`src/rtl/rf_ctrl_pkg.sv`:
```
// rf_ctrl_pkg
// Shared constants and types for the register-file write sequencer.
// There are no ports. The package provides the well-known register indices,
// the default stack pointer value, the 5-bit register index type and the
// sequencer state encoding.
package rf_ctrl_pkg;

    typedef logic [4:0] reg_idx_t;

    typedef enum logic {
        S_INIT,
        S_RUN
    } state_t;

    localparam reg_idx_t    REG_ZERO        = 5'd0;
    localparam reg_idx_t    REG_SP          = 5'd29;
    localparam reg_idx_t    REG_EPC         = 5'd26;
    localparam reg_idx_t    REG_LAST        = 5'd31;
    localparam logic [31:0] SP_INIT_DEFAULT = 32'h0000fffc;

endpackage

```
`src/rtl/rf_wr_arb.sv`:
```
// rf_wr_arb
// Grant logic for the two write requesters. req0 (core writeback) normally
// wins. req1 (exception/debug) is protected by a starvation counter: once it
// has stalled STARVE_LIMIT consecutive edges, it takes priority over req0.
// Ports:
//   clk, reset          - clock and synchronous active-high reset
//   en                  - sequencer is in its run phase
//   req0_valid          - core writeback request pending
//   req1_valid          - exception/debug request pending
//   gnt0, gnt1          - combinational grants (at most one high)
module rf_wr_arb
#(
    parameter int unsigned STARVE_LIMIT = 4
)
(
    input  logic clk,
    input  logic reset,
    input  logic en,
    input  logic req0_valid,
    input  logic req1_valid,
    output logic gnt0,
    output logic gnt1
);

    localparam logic [3:0] LIMIT = 4'(STARVE_LIMIT);

    logic [3:0] starve_cnt;

    // Grants depend only on valids, the counter and the phase, never on data.
    // Reset forces both grants low so that nothing is accepted while it is high.
    always_comb begin
        gnt1 = 1'b0;
        gnt0 = 1'b0;
        if (en && !reset) begin
            gnt1 = req1_valid && (!req0_valid || starve_cnt == LIMIT);
            gnt0 = req0_valid && !gnt1;
        end
    end

    // Counts consecutive stalled req1 edges and saturates at the limit.
    // A req1 transfer or a dropped req1_valid clears it.
    always_ff @(posedge clk) begin
        if (reset) begin
            starve_cnt <= 4'd0;
        end else if (req1_valid && !gnt1) begin
            if (starve_cnt != LIMIT) begin
                starve_cnt <= starve_cnt + 4'd1;
            end
        end else begin
            starve_cnt <= 4'd0;
        end
    end

endmodule

```
`src/rtl/rf_write_sequencer.sv`:
```
// rf_write_sequencer
// Owns the single write port of the 32x32 register file. After reset it walks
// registers 1..31 and writes their initial values (0, or SP_INIT for SP_REG).
// It then arbitrates the port between the core writeback path (req0) and the
// exception/debug path (req1).
// Ports:
//   clk, reset                    - clock and synchronous active-high reset
//   init_done                     - init walk has completed
//   req0_valid/ready/addr/data    - core writeback handshake
//   req1_valid/ready/addr/data    - exception/debug handshake
//   rf_RegWrite                   - registered write enable
//   rf_Write_register             - registered write address
//   rf_Write_data                 - registered write data
//   last_grant                    - requester of the most recent accepted write
module rf_write_sequencer
    import rf_ctrl_pkg::*;
#(
    parameter int unsigned STARVE_LIMIT = 4,
    parameter reg_idx_t    SP_REG       = REG_SP,
    parameter logic [31:0] SP_INIT      = SP_INIT_DEFAULT
)
(
    input  logic        clk,
    input  logic        reset,
    output logic        init_done,
    input  logic        req0_valid,
    output logic        req0_ready,
    input  logic [4:0]  req0_addr,
    input  logic [31:0] req0_data,
    input  logic        req1_valid,
    output logic        req1_ready,
    input  logic [4:0]  req1_addr,
    input  logic [31:0] req1_data,
    output logic        rf_RegWrite,
    output logic [4:0]  rf_Write_register,
    output logic [31:0] rf_Write_data,
    output logic        last_grant
);

    state_t   state;
    reg_idx_t idx;

    rf_wr_arb #(
        .STARVE_LIMIT (STARVE_LIMIT)
    ) u_arb (
        .clk        (clk),
        .reset      (reset),
        .en         (state == S_RUN),
        .req0_valid (req0_valid),
        .req1_valid (req1_valid),
        .gnt0       (req0_ready),
        .gnt1       (req1_ready)
    );

    // Main sequencer: the init walk, then one registered write per accepted
    // request. A write to register 0 is accepted but emits all-zero outputs.
    // Idle cycles also drive the address to 0, because the register file
    // forwards Write_data to any read whose address matches Write_register,
    // even when RegWrite is low.
    always_ff @(posedge clk) begin
        if (reset) begin
            state             <= S_INIT;
            idx               <= 5'd1;
            init_done         <= 1'b0;
            last_grant        <= 1'b0;
            rf_RegWrite       <= 1'b0;
            rf_Write_register <= REG_ZERO;
            rf_Write_data     <= 32'd0;
        end else begin
            case (state)
                S_INIT: begin
                    rf_RegWrite       <= 1'b1;
                    rf_Write_register <= idx;
                    rf_Write_data     <= (idx == SP_REG) ? SP_INIT : 32'd0;
                    if (idx == REG_LAST) begin
                        state     <= S_RUN;
                        init_done <= 1'b1;
                    end else begin
                        idx <= idx + 5'd1;
                    end
                end
                S_RUN: begin
                    if (req1_ready) begin
                        rf_RegWrite       <= (req1_addr != REG_ZERO);
                        rf_Write_register <= req1_addr;
                        rf_Write_data     <= (req1_addr != REG_ZERO) ? req1_data : 32'd0;
                        last_grant        <= 1'b1;
                    end else if (req0_ready) begin
                        rf_RegWrite       <= (req0_addr != REG_ZERO);
                        rf_Write_register <= req0_addr;
                        rf_Write_data     <= (req0_addr != REG_ZERO) ? req0_data : 32'd0;
                        last_grant        <= 1'b0;
                    end else begin
                        rf_RegWrite       <= 1'b0;
                        rf_Write_register <= REG_ZERO;
                        rf_Write_data     <= 32'd0;
                    end
                end
                default: begin
                    state <= S_INIT;
                end
            endcase
        end
    end

endmodule

```
`config.mk`:
```
export PLATFORM = ihp-sg13g2
export DESIGN_NAME = rf_write_sequencer
export DESIGN_NICKNAME = d
export VERILOG_FILES = /design/src/rtl/rf_ctrl_pkg.sv /design/src/rtl/rf_wr_arb.sv /design/src/rtl/rf_write_sequencer.sv
export SDC_FILE = /design/constraint.sdc
export NUM_CORES = 1
export LEC_CHECK = 0
export BUFFER_PORTS_ARGS = -buffer_cell sg13g2_buf_4
export CORE_AREA = 20 20 90 145
export CTS_CLUSTER_SIZE = 6
export DETAILED_ROUTE_END_ITERATION = 8
export DIE_AREA = 0 0 110 165
export GPL_TIMING_DRIVEN = 0
export PLACE_DENSITY = 0.86
export SLEW_MARGIN = 20
export SYNTH_ARGS = -nofsm -noshare
export SYNTH_HDL_FRONTEND = slang
export SYNTH_SLANG_ARGS = --single-unit
export TNS_END_PERCENT = 10
```
`constraint.sdc`:
```
create_clock -name clk -period 1.5 [get_ports clk]
set_input_delay 0.075 -clock clk [delete_from_list [all_inputs] [get_ports clk]]
set_output_delay 0.075 -clock clk [all_outputs]
set_load 0.03 [all_outputs]
```
==> results of run 1 <==
## flip-flops by register name, indices dropped and copies added, names as in the netlist
signal / flops
idx: 5
rf_RegWrite: 1
state: 1
last_grant: 1
u_arb.starve_cnt: 4
init_done: 1
rf_Write_data: 32
rf_Write_register: 5
## layout make-up
class                   instances  area [sq um]  share of cell area [%]
plain buffers                  24           210                    3.01
clock buffers                   9           131                    1.87
clock inverters                 6          32.7                   0.467
inverters                      27           149                    2.13
multi-input cells             154          1520                    21.7
flip-flops and latches         50          2450                    35.1
tie cells                      50           363                    5.19
repair buffers                156          2140                    30.6
## worst paths after layout
kind	startpoint	cells after the start	end
setup / recovery	state	8	req1_ready
hold / removal	req1_data[29]	3	rf_Write_data[29]
setup reg to reg	u_arb.starve_cnt[0]	9	rf_Write_data[25]
hold reg to reg	init_done	2	init_done
## metal layers
layer   wire length (microns)  GRT usage, %  vias up  part of all wire [%]
Metal1                      -             -     1335                     -
Metal3                   4370          11.0      154                    35
Metal5                      0             0        -                     0
Metal4                    767         0.219        0                   6.1
Metal2                   7420          29.2     1198                    59
## per-stage QoR
| step | hold WS (ps) | setup TNS (ps) | std cells |
|---|---|---|---|
| final | 11.1 | 0 | 476 |
| after global placement | 239 | 0 | 424 |
| after CTS | 1.75 | 0 | 465 |
| after floorplan | 176 | 0 | 305 |
| after detailed placement | 245 | -6.71 | 444 |
| after global routing | 1.30 | -3.51 | 476 |
## worst max-delay path: cells and delay by family, from the launching register on
kind | cells | cell delay [ps]
buffers and inverters | 6 | 650
flip-flops | 1 | 240
AND/OR/NAND/NOR | 2 | 210
## cell families after synthesis
group / after synthesis / synth area share, %
AO/OA/AOI/OAI: 35 / 7.50
XOR/XNOR: 5 / 1.68
buffers and inverters: 51 / 8.30
flip-flops: 50 / 56.6
other: 1 / 0.168
AND/OR/NAND/NOR: 114 / 25.8
## Yosys cell counts (2+ instances only)
| cell type | n | share of area, % |
|---|---|---|
| sg13g2_or2_1 | 2 | 0.42 |
| sg13g2_a21oi_1 | 11 | 2.3 |
| sg13g2_buf_1 | 15 | 2.5 |
| sg13g2_a22oi_1 | 4 | 1.0 |
| sg13g2_xor2_1 | 2 | 0.67 |
| sg13g2_inv_1 | 26 | 3.3 |
| sg13g2_nor2_1 | 8 | 1.3 |
| sg13g2_xnor2_1 | 3 | 1.0 |
| sg13g2_nor3_1 | 7 | 1.5 |
| sg13g2_nand4_1 | 48 | 12 |
| sg13g2_dfrbpq_1 | 50 | 57 |
| sg13g2_nand3_1 | 29 | 6.1 |
| sg13g2_nor2b_1 | 2 | 0.42 |
| sg13g2_nand2_1 | 2 | 0.34 |
| sg13g2_o21ai_1 | 20 | 4.2 |
| sg13g2_and2_1 | 7 | 1.5 |
| sg13g2_buf_2 | 7 | 1.5 |
| sg13g2_nand2b_1 | 4 | 0.84 |
## timing repair
item / in CTS / in global routing
hold endpoints to repair: 6 / 7
setup endpoints to repair: 6 / 9
resized for setup: 3 / 4
setup buffers: 0 / 3
hold buffers: 6 / 8
pin swaps: 0 / 1
## power by group through the flow
stage          Clock, uW  Combinational [uW]  Sequential (uW)
4_1_cts              545                 215             1830
5_1_grt              597                 252             1820
6_report             541                 235             1830
3_3_place_gp           0                 195             1850
2_1_floorplan          0                58.3             1860
3_5_place_dp           0                 204             1850
==> reports/results.txt, run 1 <==
The tools report the global placer's final weighted congestion as 0.537. Power spread over the standard cell area amounts to 372 mW/mm^2. The number of global-route vias before repair was 2453; the static leakage power was 0.149 uW. For this run, design rule violations remaining after detail routing come to 0. The required time of the worst setup path is 1420 ps, and the total count of max-transition violations in the final report is 0. The cell count after synthesis came out at 256. After synthesis, the netlist uses 27 different library cells. The headroom to the max-slew limit is 91.4%, and the number of detailed-routing iterations run before antenna repair is 4. Once layout is done, the placed cells without fillers occupy 0.00699 sq mm. The share of cells above drive strength 1 came out at 30.7%. From synthesis to final layout, the design area changed by 61.4%. At the pin with the least slew margin, the transition time is 216 ps. The total number of yosys warnings came out at 1. Summing the sequential cell areas from Yosys gives 56.6% of the chip area. At the placement stage, the worst setup path has a slack of -6.71 ps. The tools report the I/O pin count as 120.

The tools report the sequential share of power as 70.2%. For this block, the initial DRC count from the detailed router was 249. The die is 110 microns wide.

After layout, the minimum clock period comes to 1410 ps. The total die area is 0.0182 sq mm, and the delay contributed by the slowest stage of the critical path is 240 ps. The max-fanout violation count is 0, and the total overflow reported by the global router is 0. The number of standard-cell rows in the floorplan was 32; the placed standard-cell area was 0.00656 sq mm. The logs give 0 for the number of tap instances and 230 ps for the source-to-sink clock delay at the later pin of the worst-skew pair. The global-route wire length before repair is 17700 microns, and the fill cell total of the finished layout is 336. At the worst endpoint, the arrival time is 1340 ps.

Wires add up to 12600 microns. The logs give 83.0% for the utilization after layout and 20.8% for the clock power share. Static timing analysis puts the maximum clock frequency at 0.709 GHz.

The number of sinks on the clock net came out at 50. The commonest non-fill, non-tap cell in the layout was sg13g2_buf_4. The post-route clock skew came out at 4.30 ps.

The switching portion of total power is 15.7%. The clock tree buffer depth is 2. After detailed routing, the number of vias per cell comes to 5.64. After synthesis the netlist holds a flip-flop and latch count of 50. Internal power comes to 2190 uW. TritonCTS built the clock tree. Type of the worst setup path: register to output port. Post-route antenna net violation count: 0. Antenna diode instance count: 0. The cell that appears most often on the critical path is sg13g2_buf_2. The clock tree root driver cell was sg13g2_buf_4. The number of endpoints failing setup at the final stage was 0; the initial antenna violation count was 0. Area of the mapped netlist: 0.00433 sq mm. Among all flip-flop cells after synthesis, the most frequent one is sg13g2_dfrbpq_1. The largest fanout on the critical path is 8. The largest net degree at the start of global routing was 9; the highest ir drop seen on vdd was 0.00384 V.

Across all layers, the routed design uses 2687 vias. Total CTS buffers: 9. The post-layout worst setup margin was 89.7 ps.

The depth of the CTS H-tree is 3. The final layout contains 550 nets. The worst setup path is captured at an output port. The total routing usage reported by global routing is 9.41%. The average size of a mapped cell works out to 16.9 sq um. The share of the cycle needed by the critical path after routing works out to 94.0%. The startpoint type of the worst setup path was a register. For flop-to-flop paths, the worst setup slack is 130 ps.

Clock-pin slew was measured on the worst setup and hold paths at 50 ps. The run gives 9.0% as the proportion of power drawn by combinational gates. The HPWL after detailed placement is 10000 microns. The number of port buffers came out at 119. The placeable core region was 0.00842 sq mm.

The run finished with clean final reports. Dividing the detail-routed wire length by the instance count gives 26.4 microns. The signal on the critical path passes through inv_2 -> nor2_2 -> buf_2 -> buf_4 -> buf_2 -> buf_2 -> and2_1 -> buf_4. The height of the die was 165 microns; the net switching component of the power was 409 uW.

The logs give 0 for the final count of hold timing violations and 51.4% for the effective utilization at floorplan. The tightest min-delay check is of the primary input to register type. In the layout the commonest cells are 130 x sg13g2_buf_4, 50 x sg13g2_tiehi, 49 x sg13g2_dfrbpq_1, 48 x sg13g2_nand4_1, 34 x sg13g2_buf_1. For this design, the slowest cell found on the critical path is sg13g2_dfrbpq_2. Power comes to 2600 uW.

Max-cap violations in this run came to 0.
(Power assumes the default switching activity.)
==> run 2: changes to the inputs <==
- BUFFER_PORTS_ARGS: -buffer_cell sg13g2_buf_4 -> default
- CORE_AREA: 20 20 90 145 -> 20 20 89 142
- DIE_AREA: 0 0 110 165 -> 0 0 109 162
- DONT_BUFFER_PORTS: default -> 1
- PLACE_DENSITY: 0.86 -> 0.72
- clock period: 1.5 -> 1.3 ns (I/O delays scaled with it)
==> reports/results.txt, run 2 (same netlist as run 1, synthesis figures left out) <==
The run finished with clean final reports. The placeable core region is 0.00804 sq mm. Leaving out fill and tap cells, the most frequent cell in the layout is sg13g2_dlygate4sd3_1.

Once placement completed, the tool counted placed cells totaling 325. Summing all placed instances gives a cell area of 0.00483 sq mm. The max capacitance violation total is 0. For this design the total switching power over the nets is 448 uW. The area of all placed cells without fillers was 0.00623 sq mm. The tools report the clock tree root driver cell as sg13g2_buf_4. Final count of hold timing violations: 0. After global routing the overflow that remains totals 0.

For the total die area, the log shows 0.0177 sq mm. Startpoint type of the worst setup path: a register. Once detail routing completed, the nets flagged for antenna violations numbered 0. The detail-routed via count per cell was 6.05; the critical path arrival was 1320 ps. The clock power share is 20.5%. After detailed routing, the average wire length per cell comes to 29.2 microns. OpenSTA, run right after detailed placement, puts the worst setup slack at -166 ps. The worst path uses 93.5% of the clock period. During placement, the flow inserted port buffers numbering 0. The total routing usage reported by global routing was 9.59%; the switching portion of total power was 15.1%.

Entering global routing, the biggest net connects 9 pins. The largest registers in the layout are rf_Write_data (32), idx (5), rf_Write_register (5). Registers are responsible for 71.6% of the overall power. The top cell types in the final layout, fill and taps aside, are 70 x sg13g2_dlygate4sd3_1, 50 x sg13g2_tiehi, 48 x sg13g2_nand4_1, 47 x sg13g2_dfrbpq_1, 32 x sg13g2_inv_1. The die is 109 microns wide. In the final layout, the share of cells above drive strength 1 is 9.22%. The initialized floorplan defines 31 standard-cell rows. Once layout is complete, the utilization of the core stands at 77.4%. The tools report the final wirelength as 12000 microns. In this run the power density over the cells is 475 mW/mm^2. The run gives 0 as the total count of max-transition violations in the final report.

The largest register by flop count is rf_Write_data. The transition at the pin with the smallest max-transition slack is 205 ps, and the number of tap instances is 0. TritonCTS built the clock tree. In this run the vertical extent of the chip is 162 microns.

Of the total power, combinational logic draws 7.8%. Setup repair after global routing left no endpoint under its margin. The setup path with the least slack is of type register to register.

For the effective utilization at floorplan, the log shows 53.8%. The startpoint identified for the worst hold timing path is reset. The number of clock buffers added by TritonCTS is 9. After filler insertion, the fill cell instance count of the layout stands at 333.

The run gives 0.587 as the global placer's final weighted congestion. The first detailed-routing pass ran for 8 iterations. The run gives 486 as the net total in the final layout. The number of endpoints failing setup at the final stage is 0. The worst hold path belongs to the class primary input to register. The register with the most flip-flops in the layout has 32 of them. The multi-input combinational cells in the finished layout cover a total of 0.00153 sq mm.

The count of cells along the worst register-to-register path came out at 9. The clock passes through at most 2 buffers. For the maximum operating frequency, the log shows 0.823 GHz. Between clock sinks in the finished design, the worst skew comes to 6.98 ps. The depth of the CTS H-tree is 3, and the instance count along the most critical hold path is 2. The source of the worst register-to-register timing path was u_arb.starve_cnt[3]. For this design, the sink count on the clock tree is 50. The worst-case IR drop observed on VDD is 0.00370 V.

The run gives 1400 ps as the required time of the worst setup path. Along the worst path, the maximum fanout reaches 8. The clock edge transition at the registers on the reported setup and hold paths is 50 ps, and the source-to-sink clock delay at the later pin of the worst-skew pair is 220 ps. For hold timing, the worst endpoint is idx[0]. The run gives 80 ps as the internal reg-to-reg setup slack. The logs give 0 for the total DRC errors in the routed layout and 2510 uW for the total internal power. Detailed placement finished with a half-perimeter wire length of 8960 microns.

Summing internal, switching and leakage power gives 2960 uW. The number of global-route vias before repair is 2350, and the initial antenna violation count is 0. The number of vias after detailed routing is 2491, and the static leakage power is 0.160 uW. The signed area change from the synthesized netlist to the final layout works out to 43.9%.

Global-route wire length before repair: 17900 microns. The tools report the max-fanout violation count as 0. The first routing iteration left 165 violations. Across the whole layout, storage elements account for 0.00245 sq mm.

In this run the tightest slew margin relative to its limit is 91.8%. The kind of capture point of the worst setup path was a register. Setup slack on the critical path of the routed design comes to 84.6 ps. For the number of standard cells in the final layout excluding fillers, the log shows 412. For the antenna diode instance count, the log shows 0. The worst path needs 1220 ps of the cycle, external delays included.

In this run the critical register-to-register path is captured at rf_RegWrite. I/O pin count: 120.
-- run 2: cell types whose count changed in the layout (fill, tap and decap cells not counted), moves of 2 or more --
cell | before | now
sg13g2_dfrbpq_2 | 1 | 3
sg13g2_and2_1 | 7 | 5
sg13g2_dfrbpq_1 | 49 | 47
sg13g2_dlygate4sd3_1 | 14 | 70
sg13g2_buf_4 | 130 | 14
sg13g2_and2_2 | 0 | 2
sg13g2_buf_1 | 34 | 28
-- run 2: layout make-up --
class	instances	area share, %
sequential	50	39.4
multi-input combinational	154	24.6
timing repair buffer	92	21.7
tie	50	5.83
buffer	24	3.41
inverter	27	2.45
clock buffer	9	2.10
clock inverter	6	0.524
-- run 2: worst max-delay path, cell delays in order (launching register included) --
cell             delay (ps)
sg13g2_dfrbpq_1         200
sg13g2_nand2b_2         120
sg13g2_or3_1            150
sg13g2_buf_1             90
sg13g2_nand3_1           50
sg13g2_buf_4            110
sg13g2_buf_4            120
sg13g2_buf_8             90
sg13g2_buf_4            110
sg13g2_nand3_1           70
-- run 2: stage by stage --
step | hold WS, ps | TNS (ps)
floorplan | 166 | 0
global placement | 167 | 0
detailed placement | 172 | -1300
CTS | 21.6 | 0
global route | 26.8 | 0
finish | 24.5 | 0
-- run 2: worst max path at each step --
stage,startpoint,to,slack (ps)
global placement,state,rf_Write_data[31],180
global route,u_arb.starve_cnt[3],req1_ready,4
finish,u_arb.starve_cnt[3],rf_RegWrite,80
floorplan,state,rf_Write_data[15],360
CTS,state,req1_ready,2
detailed placement,state,rf_Write_data[29],-170
-- run 2: power groups by stage --
stage	Sequential, uW	Clock [uW]	Combinational [uW]
finish	2120	607	232
global route	2120	666	249
CTS	2120	621	223
detailed placement	2150	0	87.0
global placement	2140	0	80.8
floorplan	2140	0	67.3
-- run 2: metal layers --
layer   up-vias  global-route usage (%)  routed length, microns  share of wire (%)
Metal5        -                       0                       0                  0
Metal4        0                   0.389                     803                6.7
Metal3      115                    11.6                    4260                 35
Metal2     1164                    28.9                    6950                 58
Metal1     1212                       -                       -                  -
-- run 2: timing repair --
item / CTS / global route
cloned: 0 / 0
resized for setup: 12 / 12
hold buffers: 70 / 0
pin swaps: 2 / 3
endpoints found under the hold margin: 38 / 0
setup buffers: 1 / 1
setup endpoints to repair: 11 / 26
==> run 3: changes to the inputs <==
- clock period: 1.3 -> 1.4 ns (I/O delays scaled with it)
==> reports/results.txt, run 3 (same netlist as run 1, synthesis figures left out) <==
The run gives 0 as the number of endpoints failing setup at the final stage. Setup repair after global routing could not meet its margin everywhere. Summing all non-filler instances in the final layout gives an area of 0.00619 sq mm.

At the end of the flow the core is filled with cells to 76.9%. Between clock sinks in the finished design, the worst skew comes to 6.50 ps. Summing all placed instances gives a cell area of 0.00483 sq mm.

The tools report the kind of capture point of the worst setup path as an output port. Timing would allow up to 0.751 GHz. The required time of the worst setup path is 1330 ps.

Relative to the synthesized area, the layout overhead comes to 42.9%. In this run, the number of DRC markers left after iteration 0 of detailed routing was 192. The library cell used most frequently in the layout, excluding fill and tap cells, is sg13g2_dlygate4sd3_1. The cell sitting at the root of the clock tree is a sg13g2_buf_4. Path category of the worst min-delay check: primary input to register.

The run finished with clean final reports. Number of detailed-routing iterations run before antenna repair: 4. Entering global routing, the biggest net connects 9 pins. For this design the top-level I/O count stands at 120. VDD sags by at most 0.00385 V. In this run the most used layer during global routing was Metal2. Dividing the final minimum period by the clock period gives 95.1%. At the end of the flow, the number of nets in the layout was 486. Row generation in the floorplan step produced 31 rows. Once detail routing completed, the nets flagged for antenna violations numbered 0.

The number of tap instances was 0. The detail-routed via count per cell was 5.98; the static leakage power was 0.160 uW. The total die area was 0.0177 sq mm. The depth of the CTS H-tree was 3; the max capacitance violation total was 0. Counting flops per register, the top entry is rf_Write_data. The minimum hold slack was 25.9 ps; the detail-routed net length per standard cell was 29.3 microns. Max-fanout violation count: 0. 0 antenna diodes ended up in the layout.

The largest fanout on the critical path works out to 8. The critical path arrival came out at 1260 ps. In this run the horizontal extent of the chip is 109 microns. The core region is 0.00804 sq mm.

Headroom to the max-slew limit: 90.8%. The tools report the effective utilization at floorplan as 53.8%. The final count of hold timing violations is 0. The largest registers in the layout are rf_Write_data (32), idx (5), rf_Write_register (5).

The number of global-route vias before repair was 2362; the Metal4 global-route usage was 0.389%. Number of sinks on the clock net: 50. The number of flip-flops in the largest register is 32, and the number of port buffers is 0. The tools report the total count of max-transition violations in the final report as 0. Type of the worst setup path: register to output port. The post-route netlist has 7.77% of its cells at a drive strength greater than 1. At the pin with the least slew margin, the transition time is 230 ps. The total CTS buffers is 9. In the layout the commonest cells are 70 x sg13g2_dlygate4sd3_1, 50 x sg13g2_tiehi, 48 x sg13g2_nand4_1, 47 x sg13g2_dfrbpq_1. Power spread over the standard cell area amounts to 444 mW/mm^2. The global placer's final weighted congestion is 0.587, and the Metal2 usage in global routing is 29.1%. After clock tree synthesis, the clock-pin slew on the worst setup and hold paths is 50 ps.

The final wirelength is 12100 microns. Post-layout worst setup margin: 68.8 ps. The worst setup path is launched from a register.

For this run the aggregate overflow at the end of global routing stands at 0. TritonCTS built the clock tree. The logs give 17900 microns for the global-route wire length before repair and 0 for the initial antenna violation count.

The Metal3 global-route usage was 11.5%. The tools report the number of vias after detailed routing as 2465. After filler insertion, the fill cell instance count of the layout stands at 340. The post-route setup TNS was 0 ps; the minimum clock period was 1330 ps. After legalization and detailed placement, the total HPWL measured 8960 microns. The height of the die is 162 microns. For the total DRC errors in the routed layout, the log shows 0. Clock latency on the worst-skew pair, taken at its later pin, is 230 ps.

Counting along the longest clock path gives a buffer depth of 2. OpenSTA, run right after detailed placement, puts the worst setup slack at -66.3 ps. The run gives 9.61% as the total routing usage reported by global routing.
==> run 3: layer usage <==
layer   share of wire [%]  wire [microns]  vias up
Metal5               0.21              25        -
Metal4                5.0             610        2
Metal3                 35            4200      111
Metal2                 60            7250     1143
Metal1                  -               -     1209
==> run 3: critical path, cell delays in order (launching register included) <==
cell             delay [ps]
sg13g2_dfrbpq_2         230
sg13g2_nand2_2          130
sg13g2_nor2_2           140
sg13g2_buf_1            130
sg13g2_buf_1            180
sg13g2_and2_1           230
==> run 3: worst paths after layout <==
kind,slack [ps],start,cells after the start,endpoint
worst max-delay path,70,state,5,req0_ready
worst min-delay path,30,reset,2,idx[0]
worst max register to register,80,state,6,rf_Write_data[17]
worst min register to register,350,idx[4],2,idx[4]
==> run 3: timing repair <==
| action | CTS | global route |
|---|---|---|
| pin swaps | 1 | 1 |
| endpoints found under the hold margin | 38 | 0 |
| setup buffers | 0 | 2 |
| gates resized for setup | 6 | 7 |
| setup endpoints to repair | 10 | 12 |
| hold buffers | 70 | 0 |
==> run 3: power breakdown <==
group	internal, uW	switching [uW]
clock	250	317
combinational	129	82.2
sequential	1950	20.8
==> run 3: through the flow <==
stage / total power [uW] / std cells
after floorplan: 2050 / 305
after global placement: 2070 / 305
after detailed placement: 2070 / 325
after CTS: 2740 / 410
after global routing: 2810 / 412
final: 2740 / 412
==> run 3: layout make-up <==
class / count / area [sq um] / area share, %
multi-input combinational: 154 / 1520 / 24.6
sequential: 50 / 2450 / 39.7
timing repair buffer: 92 / 1320 / 21.3
buffer: 24 / 212 / 3.43
clock buffer: 9 / 131 / 2.11
inverter: 27 / 149 / 2.40
tie: 50 / 363 / 5.87
clock inverter: 6 / 32.7 / 0.528
